File: src/rtl/fga_pkg.sv
// Shared register map, control bit positions and state/mode encodings for the screen write path.
// No logic; constants and types only.
// Imported by screen_write_engine and its testbench.
package fga_pkg;

    localparam logic [3:0] REG_MODE     = 4'd0;
    localparam logic [3:0] REG_DATA     = 4'd1;
    localparam logic [3:0] REG_STEP     = 4'd2;
    localparam logic [3:0] REG_ADDR_LO  = 4'd3;
    localparam logic [3:0] REG_ADDR_HI  = 4'd4;
    localparam logic [3:0] REG_FILL_VAL = 4'd5;
    localparam logic [3:0] REG_COUNT_LO = 4'd6;
    localparam logic [3:0] REG_COUNT_HI = 4'd7;
    localparam logic [3:0] REG_CTRL     = 4'd8;

    localparam int CTRL_START_BIT  = 0;
    localparam int CTRL_CLRERR_BIT = 7;

    typedef enum logic [1:0] {
        ST_IDLE  = 2'd0,
        ST_FLUSH = 2'd1,
        ST_FILL  = 2'd2
    } state_t;

    typedef enum logic [1:0] {
        MODE_MONO_TEXT   = 2'd0,
        MODE_COLOUR_TEXT = 2'd1,
        MODE_MONO_BMP    = 2'd2,
        MODE_HI_BMP      = 2'd3
    } mode_t;

endpackage

File: src/rtl/fga_sync_fifo.sv
// Single-clock FIFO of 2**AW words; head word is read straight from the storage flops.
// Latency: a word pushed at edge k is visible on rd_dat and poppable at edge k+1.
// Backpressure: push ignored when full, pop ignored when empty; caller owns any drop policy.
module fga_sync_fifo #(
    parameter int WIDTH = 24,
    parameter int AW    = 3
) (
    input  logic             clk,
    input  logic             rst_n,
    input  logic             wr_vld,
    input  logic [WIDTH-1:0] wr_dat,
    input  logic             rd_rdy,
    output logic [WIDTH-1:0] rd_dat,
    output logic             full,
    output logic             empty
);

    localparam int DEPTH = 1 << AW;

    logic [WIDTH-1:0] mem [DEPTH];
    logic [AW-1:0]    wr_ptr;
    logic [AW-1:0]    rd_ptr;
    logic [AW:0]      count;
    logic             do_wr;
    logic             do_rd;

    assign full   = (count == (AW+1)'(DEPTH));
    assign empty  = (count == '0);
    assign do_wr  = wr_vld && !full;
    assign do_rd  = rd_rdy && !empty;
    assign rd_dat = mem[rd_ptr];

    always_ff @(posedge clk) begin
        if (do_wr) begin
            mem[wr_ptr] <= wr_dat;
        end
    end

    always_ff @(posedge clk or negedge rst_n) begin
        if (!rst_n) begin
            wr_ptr <= '0;
            rd_ptr <= '0;
            count  <= '0;
        end else begin
            if (do_wr) wr_ptr <= wr_ptr + 1'b1;
            if (do_rd) rd_ptr <= rd_ptr + 1'b1;
            case ({do_wr, do_rd})
                2'b10:   count <= count + 1'b1;
                2'b01:   count <= count - 1'b1;
                default: count <= count;
            endcase
        end
    end

endmodule

File: src/rtl/screen_write_engine.sv
// Host register front end driving the screen RAM write port: cursor-addressed DATA queue plus hardware fill.
// Latency: DATA strobe sampled at edge n reaches ram_* at edge n+1 when idle; fill writes one cell per cycle.
// Backpressure: none towards the host; pushes into a full queue or config writes while busy are dropped and flag err.
module screen_write_engine
    import fga_pkg::*;
#(
    parameter int ADDR_W  = 16,
    parameter int FIFO_AW = 3
) (
    input  logic              clk,
    input  logic              rst_n,
    input  logic              reg_we,
    input  logic [3:0]        reg_sel,
    input  logic [7:0]        reg_wdata,
    output logic [1:0]        mode,
    output logic              busy,
    output logic              fifo_full,
    output logic              err,
    output logic              ram_we,
    output logic [ADDR_W-1:0] ram_addr,
    output logic [7:0]        ram_data
);

    state_t            state_q, state_nxt;
    mode_t             mode_q;
    logic [7:0]        step_q, fill_val_q;
    logic [15:0]       count_q, rem_q, rem_nxt;
    logic [ADDR_W-1:0] cursor_q, cursor_nxt, cur_mid, step_ext;
    logic [15:0]       cur16;
    logic              err_q, err_nxt;
    logic              ram_we_q;
    logic [ADDR_W-1:0] ram_addr_q;
    logic [7:0]        ram_data_q;

    logic              push_req, push_ok, push_drop;
    logic              cfg_wr, cfg_ok, cfg_drop, ctrl_wr;
    logic              pop, fill_w;
    logic              fifo_full_w, fifo_empty;
    logic [ADDR_W+7:0] fifo_wr_dat, fifo_rd_dat;

    assign busy      = (state_q != ST_IDLE);
    assign fifo_full = fifo_full_w;
    assign err       = err_q;
    assign mode      = mode_q;
    assign ram_we    = ram_we_q;
    assign ram_addr  = ram_addr_q;
    assign ram_data  = ram_data_q;

    assign step_ext  = ADDR_W'(step_q);
    assign cur16     = 16'(cursor_q);
    assign push_req  = reg_we && (reg_sel == REG_DATA);
    assign push_ok   = push_req && !fifo_full_w;
    assign push_drop = push_req && fifo_full_w;
    assign cfg_wr    = reg_we && (reg_sel >= REG_STEP) && (reg_sel <= REG_COUNT_HI);
    assign cfg_ok    = cfg_wr && !busy;
    assign cfg_drop  = cfg_wr && busy;
    assign ctrl_wr   = reg_we && (reg_sel == REG_CTRL);

    // FLUSH issues the first fill write in the cycle it finds the queue empty,
    // so a fill of COUNT cells keeps busy high for exactly COUNT cycles after start.
    always_comb begin
        state_nxt = state_q;
        rem_nxt   = rem_q;
        pop       = 1'b0;
        fill_w    = 1'b0;
        case (state_q)
            ST_IDLE: begin
                pop = !fifo_empty;
                if (ctrl_wr && reg_wdata[CTRL_START_BIT] && (count_q != 16'd0)) begin
                    state_nxt = ST_FLUSH;
                    rem_nxt   = count_q;
                end
            end
            ST_FLUSH: begin
                if (!fifo_empty) begin
                    pop = 1'b1;
                end else begin
                    fill_w    = 1'b1;
                    rem_nxt   = rem_q - 16'd1;
                    state_nxt = (rem_q == 16'd1) ? ST_IDLE : ST_FILL;
                end
            end
            ST_FILL: begin
                fill_w  = 1'b1;
                rem_nxt = rem_q - 16'd1;
                if (rem_q == 16'd1) state_nxt = ST_IDLE;
            end
            default: state_nxt = ST_IDLE;
        endcase
    end

    // A push coinciding with a fill write takes the cursor after the fill step, so they never share a cell.
    always_comb begin
        cur_mid     = fill_w ? (cursor_q + step_ext) : cursor_q;
        fifo_wr_dat = {cur_mid, reg_wdata};
        cursor_nxt  = cur_mid;
        if (push_ok) cursor_nxt = cur_mid + step_ext;
        if (cfg_ok && (reg_sel == REG_ADDR_LO)) cursor_nxt = ADDR_W'({cur16[15:8], reg_wdata});
        if (cfg_ok && (reg_sel == REG_ADDR_HI)) cursor_nxt = ADDR_W'({reg_wdata, cur16[7:0]});
    end

    always_comb begin
        err_nxt = err_q;
        if (ctrl_wr && reg_wdata[CTRL_CLRERR_BIT]) err_nxt = 1'b0;
        if (push_drop || cfg_drop) err_nxt = 1'b1;
    end

    always_ff @(posedge clk or negedge rst_n) begin
        if (!rst_n) begin
            state_q    <= ST_IDLE;
            mode_q     <= MODE_MONO_TEXT;
            step_q     <= 8'd1;
            fill_val_q <= 8'd0;
            count_q    <= 16'd0;
            rem_q      <= 16'd0;
            cursor_q   <= '0;
            err_q      <= 1'b0;
            ram_we_q   <= 1'b0;
            ram_addr_q <= '0;
            ram_data_q <= 8'd0;
        end else begin
            state_q  <= state_nxt;
            rem_q    <= rem_nxt;
            cursor_q <= cursor_nxt;
            err_q    <= err_nxt;
            if (reg_we && (reg_sel == REG_MODE)) mode_q <= mode_t'(reg_wdata[1:0]);
            if (cfg_ok && (reg_sel == REG_STEP)) step_q <= reg_wdata;
            if (cfg_ok && (reg_sel == REG_FILL_VAL)) fill_val_q <= reg_wdata;
            if (cfg_ok && (reg_sel == REG_COUNT_LO)) count_q[7:0] <= reg_wdata;
            if (cfg_ok && (reg_sel == REG_COUNT_HI)) count_q[15:8] <= reg_wdata;
            if (pop) begin
                ram_we_q                 <= 1'b1;
                {ram_addr_q, ram_data_q} <= fifo_rd_dat;
            end else if (fill_w) begin
                ram_we_q   <= 1'b1;
                ram_addr_q <= cursor_q;
                ram_data_q <= fill_val_q;
            end else begin
                ram_we_q <= 1'b0;
            end
        end
    end

    fga_sync_fifo #(
        .WIDTH (ADDR_W + 8),
        .AW    (FIFO_AW)
    ) u_fifo (
        .clk    (clk),
        .rst_n  (rst_n),
        .wr_vld (push_ok),
        .wr_dat (fifo_wr_dat),
        .rd_rdy (pop),
        .rd_dat (fifo_rd_dat),
        .full   (fifo_full_w),
        .empty  (fifo_empty)
    );

endmodule
File: config.mk
export PLATFORM = asap7
export DESIGN_NAME = screen_write_engine
export DESIGN_NICKNAME = d
export VERILOG_FILES = /design/src/rtl/fga_pkg.sv /design/src/rtl/fga_sync_fifo.sv /design/src/rtl/screen_write_engine.sv
export SDC_FILE = /design/constraint.sdc
export NUM_CORES = 1
export LEC_CHECK = 0
export BUFFER_PORTS_ARGS = -buffer_cell BUFx2_ASAP7_75t_R
export CAP_MARGIN = 10
export CORE_ASPECT_RATIO = 1.5
export CORE_UTILIZATION = 30
export CORNER = BC
export DETAILED_ROUTE_END_ITERATION = 7
export GPL_ROUTABILITY_DRIVEN = 1
export GPL_TIMING_DRIVEN = 1
export SETUP_SLACK_MARGIN = 40.0
export SLEW_MARGIN = 0
export SYNTH_ARGS = -nofsm -noshare
export SYNTH_HDL_FRONTEND = slang
export SYNTH_SLANG_ARGS = --single-unit
File: constraint.sdc
# times in ps, capacitances in fF
create_clock -name clk -period 535 [get_ports clk]
set_input_delay 53.5 -clock clk [delete_from_list [all_inputs] [get_ports clk]]
set_output_delay 53.5 -clock clk [all_outputs]
set_load 2 [all_outputs]
==> impl_metrics.ini, run 1 <==
[status]
status = finished clean

[timing]
tns_ps = 0
setup_violations = 0
maxSlewHeadroom = 0.357
maxSlewViolCount = 0
period_needed_ps = 427
grt_setup_unrepaired = false
fmax_ghz = 2.34
fin_crit_sh = 0.797
skew_ps = 7.85
tightest_slew_ps = 206
hold_viol_final = 0

[placement]
io_buffers = 44
placed_area_um2 = 234
gp_congestion = 0.560
dp_hpwl_mm = 3.41

[floorplan]
rows = 124
die_h_um = 35.7
io-pin-count = 45
die_w_um = 24.5
start_util = 0.303
die_area_um2 = 874
coreArea_um2 = 750

[synthesis]
synth_most_common_cell = AO21x1
yosysSeqAreaShare = 0.420
syn_area_um2 = 227
ys_warn_count = 1
synth_top_area_cell = DFFHQNx1
yosys_register_bits = 296
ys_types = 47
synth_top_flop_cell = DFFHQNx1
synth_async_sr_flop_share = 0.351
syn_avg_cell_area_um2 = 0.131
synthTopCellsByCount = AO21x1, DFFHQNx1, NOR2x1
synth.area.top_cells = DFFHQNx1, DFFASRHQNx1, AO21x1
netlist_instances = 1738
synth_top_area_share = 0.246

[clock_network]
clock_latency_ps = 66
cts_root_buffer = BUFx8
cts_buffer_depth = 3
cts_buffers = 15
h-tree-depth = 1
cts_sinks = 296
hold_buffers = 0
cts_setup_buffers = 0
clk_pin_slew_worst_paths_ps = 22
cts_resized = 0
cts_tree = done

[pwr]
p_leak_nw = 137
power_per_cell_area_nw_per_um2 = 19700
vdd_drop_max_mv = 4.50

[setup_path]
max_stage_delay_ps = 61
arrival_ps = 478
crit_chain = INVx1 > FAx1 > MAJx2 > OA21x2 > OA211x2 > OR4x1 > OR3x1 > OR4x1 > NOR2x1 > XNOR2x2 > NOR2x1 > AND5x1 > AO211x2
crit_required_ps = 587
cp-end-kind = flop
crit_path_start_kind = flop
critical-path-top-delay-family = simple AND/OR/NAND/NOR gates
worstSetupPathType = reg -> reg
path_buf_inv = 1
slowest_stage = DFFASRHQNx1
cp_max_fo = 10

[global_routing]
grt_overflow = 0
grt_max_degree = 81
gr-usage-all-layers = 0.0703
grt_pass1_wl_mm = 7.79
grt_pass1_vias = 13893

[final_layout]
drive_above_1_share = 0.253
num_antenna_cells = 0
nNetsFinal = 1808
areaGrowthSynthToFinish_pct = 5.52
nFillCells = 3336
final_area_um2 = 240

[detailed_routing]
wl_per_cell_um = 2.50
drt-vias-per-instance = 7.47
first_iter_violations = 371
first_pass_iters = 4
vias = 15298
drc = 0
drtAntennaViolNets = 0
wirelength_mm = 5.13

[worst_hold_path]
min_path_type = in -> async

[flow_run]
cap_viol_max_count = 0
-- logic make-up (layout without fill, tap and decap cells) --
group | Yosys count | in the layout | synth area share
flip-flops | 296 | 296 | 0.420
adder cells (fa/ha/maj) | 5 | 5 | 0.00321
other | 1 | 104 | 0.000193
buffers and inverters | 285 | 244 | 0.0748
AND/OR/NAND/NOR | 506 | 506 | 0.200
AO/OA/AOI/OAI | 600 | 600 | 0.270
XOR/XNOR | 45 | 45 | 0.0319
-- report_power, final --
| group | switching, mW | internal, mW |
|---|---|---|
| logic | 1.14 | 1.27 |
| registers | 0.331 | 1.44 |
| clock network | 0.284 | 0.262 |
-- area by class of cell --
| type | instances | area (um^2) | share of cell area |
|---|---|---|---|
| Multi-Input combinational cell | 1156 | 115 | 0.479 |
| Clock inverter | 3 | 0.219 | 0.000912 |
| Clock buffer | 22 | 5.09 | 0.0212 |
| Inverter | 147 | 6.47 | 0.0270 |
| Sequential cell | 296 | 95.4 | 0.398 |
| Tie cell | 104 | 4.55 | 0.0190 |
| Tap cell | 248 | 7.23 | 0.0302 |
| Timing Repair Buffer | 72 | 6.01 | 0.0251 |
-- worst paths after layout --
path	from	slack, ps	cells after the start	endpoint
min in group clk	reg_wdata[4]	23	2	step_q[4]
min reg2reg	rem_q[9]	44	1	rem_q[9]
max in group asynchronous	rst_n	414	2	ram_data[5]
max reg2reg	step_q[1]	108	13	cur16[15]
min	rst_n	14	1	u_fifo.wr_ptr[2]
max	step_q[1]	108	13	cur16[15]
-- metal layers --
metal  up-vias  track usage  wire [um]
M1        5818            -          -
M2        8777        0.153       1900
M3         652        0.165       2820
M4          51      0.00766        325
M5           0       0.0101         77
M6           0            0          0
M7           -            0          0
-- state kept, by name, summed over array words and instances, names as in the netlist, 4 cells and up --
register	count
count_q	16
cur16	16
fill_val_q	8
ram_addr	16
ram_data	8
rem_q	16
step_q	8
u_fifo.count	4
u_fifo.mem	192
-- through the flow --
stage | power [mW] | setup slack, ps | std cells | utilization | hold WS [ps]
after detailed placement | 4.20 | 118 | 2023 | 0.312 | 42.9
after floorplan | 3.95 | 147 | 1841 | - | 27.7
after CTS | 4.73 | 114 | 2048 | 0.320 | 13.2
final | 4.72 | 108 | 2048 | 0.320 | 13.9
after global routing | 4.88 | 103 | 2048 | 0.320 | 13.2
after global placement | 4.18 | 122 | 2023 | 0.312 | 42.5
-- cell usage in the layout (no fill, tap or decap), types with 49 or more instances in the layout --
| cell type | synthesis | final |
|---|---|---|
| DFFHQNx1 | 192 | 192 |
| OA21x2 | 128 | 128 |
| OA211x2 | 106 | 106 |
| TIEHIx1 | 1 | 104 |
| NAND2x1 | 169 | 169 |
| NOR2x1 | 189 | 189 |
| AO21x1 | 283 | 283 |
| INVx1 | 146 | 145 |
| DFFASRHQNx1 | 104 | 104 |
| BUFx2 | 128 | 49 |
Power figures use the tool's default switching activity.
==> run 2, diff against run 1 <==
- clock period: 535 -> 385 ps (I/O delays scaled with it)
==> impl_metrics.ini, run 2 (synthesis gave the netlist of run 1 again) <==
[detailed_routing]
drt-vias-per-instance = 7.43
drc = 0
drtAntennaViolNets = 0
vias = 15562
first_pass_iters = 4
first_iter_violations = 310
wirelength_mm = 5.19
wl_per_cell_um = 2.48

[final_layout]
final_area_um2 = 245
num_antenna_cells = 0
nFillCells = 3338
final_common_cell = AO21x1
areaGrowthSynthToFinish_pct = 7.76
largest_register_ffs = 192
nNetsFinal = 1855
layout_common_cells = AO21x1, DFFHQNx1, NOR2x1, NAND2x1, INVx1
drive_above_1_share = 0.275
top_register = u_fifo.mem

[floorplan]
die_w_um = 24.5
io-pin-count = 45
die_area_um2 = 874
die_h_um = 35.7
coreArea_um2 = 750
start_util = 0.303
rows = 124

[clock_network]
cts_root_buffer = BUFx8
cts_buffers = 15
clk_pin_slew_worst_paths_ps = 19
clock_latency_ps = 67
cts_buffer_depth = 3
cts_sinks = 296
cts_tree = done
h-tree-depth = 1

[timing]
period_needed_ps = 355
tightest_slew_ps = 192
hold_viol_final = 0
fmax_ghz = 2.82
tns_ps = 0
maxSlewHeadroom = 0.399
grt_setup_unrepaired = true
maxSlewViolCount = 0
setup_violations = 0
skew_ps = 6.90
fin_crit_sh = 0.922

[pwr]
p_switching_mw = 2.50
power_per_cell_area_nw_per_um2 = 27400
p_comb_frac = 0.523
internal_power_mw = 4.21
seqPwrFrac = 0.362
p_total_mw = 6.71
pwr-share-clk = 0.115
power_switching_share = 0.372
p_leak_nw = 143
vdd_drop_max_mv = 8.62

[global_routing]
grt_pass1_wl_mm = 7.85
grt_max_degree = 98
grt_overflow = 0
gr-usage-all-layers = 0.0710
grt_pass1_vias = 14165

[placement]
gp_congestion = 0.563
io_buffers = 44
dp_hpwl_mm = 3.40
placed_area_um2 = 237

[setup_path]
critical-path-top-delay-family = simple AND/OR/NAND/NOR gates
path_buf_inv = 0
cp_max_fo = 4
max_stage_delay_ps = 50
cp-end-kind = flop
crit_chain = NOR2x2 > FAx1 > MAJx2 > OA21x2 > OA211x2 > OR4x1 > OR3x1 > OR4x1 > NOR2x1 > XNOR2x2 > NOR2x1 > AND5x1 > AO211x2
slowest_stage = DFFASRHQNx1
arrival_ps = 408
crit_path_start_kind = flop
worstSetupPathType = reg -> reg
crit_required_ps = 438

[worst_hold_path]
min_path_type = in -> async

[status]
status = finished clean

[flow_run]
cap_viol_max_count = 0
run 2: cell types whose count changed in the layout (fill, tap and decap cells not counted), sizes merged:
cell	change
BUF	+43
INV	+3
CKINVDC	+1
run 2: power groups by stage:
stage,Sequential [mW],Clock (mW),Combinational [mW]
after CTS,2.43,0.784,3.49
after global routing,2.46,0.814,3.65
final,2.43,0.774,3.50
after floorplan,2.38,0,3.13
after global placement,2.47,0,3.39
after detailed placement,2.47,0,3.41
run 2: per-stage QoR:
step | hold WS [ps] | utilization | cells | setup slack, ps
after detailed placement | 41.8 | 0.316 | 2049 | 10.9
after global placement | 42.4 | 0.316 | 2049 | 12.4
final | 3.44 | 0.326 | 2095 | 30.1
after CTS | 0.705 | 0.326 | 2092 | 31.7
after floorplan | 12.7 | - | 1841 | 17.8
after global routing | 0.758 | 0.326 | 2095 | 22.1
run 2: path summary, 6_finish.rpt:
check                              from         end  slack, ps  depth (start not counted)
setup / recovery              step_q[0]   cur16[15]         30                         13
hold reg to reg                rem_q[5]    rem_q[5]         43                          1
hold / removal                    rst_n  count_q[4]          3                          2
max in group asynchronous         rst_n    cur16[7]        298                          3
setup reg to reg              step_q[0]   cur16[15]         30                         13
min in group clk           reg_wdata[6]   step_q[6]          5                          2
run 2: cell type report:
type                       count  area [um^2]  area share
multi-input combinational   1156          115       0.470
sequential                   296         95.4       0.390
timing repair buffer         119         10.5      0.0427
tap                          248         7.23      0.0295
inverter                     147         6.53      0.0267
clock buffer                  18         4.80      0.0196
tie                          104         4.55      0.0186
clock inverter                 7        0.860     0.00351
run 2: what timing repair did:
action / CTS / global route
pin swaps: 20 / 2
hold buffers: 1 / 0
endpoints found under the hold margin: 29 / 0
gates resized for setup: 4 / 1
endpoints found under the setup margin: 18 / 8
setup buffers: 17 / 3
run 2: routing by layer:
layer / global-route usage / routed length, um / share of wire / up-vias
M1: - / - / - / 5912
M2: 0.154 / 1930 / 0.37 / 8884
M3: 0.166 / 2830 / 0.54 / 707
M4: 0.00824 / 350 / 0.067 / 57
M5: 0.0107 / 84 / 0.016 / 2
M6: 0 / 0 / 0 / 0
M7: 0 / 0 / 0 / -
==> run 3, diff against run 2 <==
- SETUP_SLACK_MARGIN: 40.0 -> 5.0
- TNS_END_PERCENT: not set -> 5
==> impl_metrics.ini, run 3 (synthesis gave the netlist of run 1 again) <==
[timing]
tightest_slew_ps = 274
tns_ps = 0
fin_crit_sh = 0.961
maxSlewViolCount = 0
hold_viol_final = 0
grt_setup_unrepaired = false
maxSlewHeadroom = 0.145
skew_ps = 7.32
setup_violations = 0
fmax_ghz = 2.70
period_needed_ps = 370

[clock_network]
clock_latency_ps = 67
cts_buffers = 15
cts_sinks = 296
cts_tree = done
cts_buffer_depth = 3
cts_root_buffer = BUFx8
h-tree-depth = 1
clk_pin_slew_worst_paths_ps = 15
cts_resized = 0

[setup_path]
cp_max_fo = 5
crit_chain = INVx3 > FAx1 > MAJx2 > OA21x2 > OA211x2 > OR4x1 > BUFx3 > OR2x2 > XOR2x2 > AND3x1 > AND3x1 > OA21x2 > XOR2x2 > OA21x2
slowest_stage = DFFASRHQNx1
critical-path-top-delay-family = simple AND/OR/NAND/NOR gates
crit_required_ps = 434
path_buf_inv = 2
worstSetupPathType = reg -> reg
arrival_ps = 419
max_stage_delay_ps = 49
cp-end-kind = flop
crit_top_cell = OA21x2
crit_path_start_kind = flop

[final_layout]
nFillCells = 3362
stdcell_count = 2073
layout_common_cells = AO21x1, DFFHQNx1, NOR2x1, NAND2x1, INVx1
largest_register_ffs = 192
drive_above_1_share = 0.264
final_common_cell = AO21x1
postLayoutCoreUtil = 0.323
nNetsFinal = 1833
num_antenna_cells = 0
areaGrowthSynthToFinish_pct = 6.78
top_register = u_fifo.mem

[pwr]
p_comb_frac = 0.521
p_leak_nw = 140
power_switching_share = 0.369
p_total_mw = 6.69
vdd_drop_max_mv = 6.58
pwr-share-clk = 0.120
power_per_cell_area_nw_per_um2 = 27600
seqPwrFrac = 0.359
internal_power_mw = 4.22
p_switching_mw = 2.47

[placement]
io_buffers = 44
gp_congestion = 0.564
dp_hpwl_mm = 3.35
place_inst = 2044

[worst_hold_path]
min_path_type = in -> async

[detailed_routing]
wirelength_mm = 5.07
drt-vias-per-instance = 7.40
wl_per_cell_um = 2.44
first_pass_iters = 4
drtAntennaViolNets = 0
vias = 15346
first_iter_violations = 330
drc = 0

[global_routing]
grt_pass1_wl_mm = 7.69
grt_util_m3 = 0.161
gr-usage-all-layers = 0.0690
gr-usage-m4 = 0.00663
grt_busiest_layer = M3
grt_max_degree = 98
use_m2 = 0.152
grt_pass1_vias = 13805
grt_overflow = 0

[floorplan]
io-pin-count = 45
die_h_um = 35.7
die_w_um = 24.5
die_area_um2 = 874
coreArea_um2 = 750
rows = 124
start_util = 0.303

[status]
status = finished clean

[flow_run]
cap_viol_max_count = 0
-- run 3: cell count changes in the layout (fill, tap and decap cells not counted), moves of 2 or more --
cell    before  now
BUFx3       62   43
BUFx5        0    2
BUFx6f      12    9
INVx4        4    2
NOR2x1     186  189
NOR2x2       3    0
-- run 3: final timing paths --
kind / startpoint / end / slack (ps) / depth (start not counted)
setup reg to reg: step_q[1] / cur16[13] / 15 / 14
min in group clk: reg_wdata[2] / count_q[10] / 8 / 2
setup / recovery: step_q[1] / cur16[13] / 15 / 14
hold / removal: rst_n / ram_addr[5] / 5 / 2
hold reg to reg: rem_q[5] / rem_q[5] / 43 / 1
max in group asynchronous: rst_n / ram_data[2] / 286 / 3
-- run 3: layout make-up --
type                    instances  area, um^2  share of cell area
flip-flops and latches        296        95.4               0.393
clock buffers                  21        5.41              0.0223
repair buffers                 97        8.35              0.0344
inverters                     147        6.50              0.0268
well taps                     248        7.23              0.0298
clock inverters                 4       0.394             0.00162
multi-input cells            1156         115               0.473
tie cells                     104        4.55              0.0188
-- run 3: per-layer routing --
layer / up-vias / share of wire / wire (um)
M7: - / 0 / 0
M6: 0 / 0 / 0
M5: 0 / 0.014 / 71
M4: 46 / 0.064 / 323
M3: 684 / 0.55 / 2780
M2: 8747 / 0.37 / 1900
M1: 5869 / - / -
-- run 3: what timing repair did --
action / 4_1_cts / 5_1_grt
setup buffers: 0 / 3
endpoints found under the setup margin: 0 / 2
endpoints found under the hold margin: 15 / 0
hold buffers: 1 / 0
-- run 3: through the flow --
stage / hold WS [ps] / worst slack (ps) / area (um^2)
2_1_floorplan: 12.7 / 6.82 / 232
3_3_place_gp: 42.3 / 13.0 / 236
3_5_place_dp: 42.9 / 10.2 / 236
4_1_cts: 4.00 / 6.95 / 242
5_1_grt: 5.83 / 5.73 / 243
6_report: 5.47 / 15.1 / 243
-- run 3: power by group through the flow --
stage	combinational (mW)	sequential [mW]	clock, mW
floorplan	3.12	2.38	0
global placement	3.43	2.44	0
detailed placement	3.45	2.44	0
CTS	3.46	2.40	0.817
global route	3.63	2.43	0.845
finish	3.48	2.40	0.806
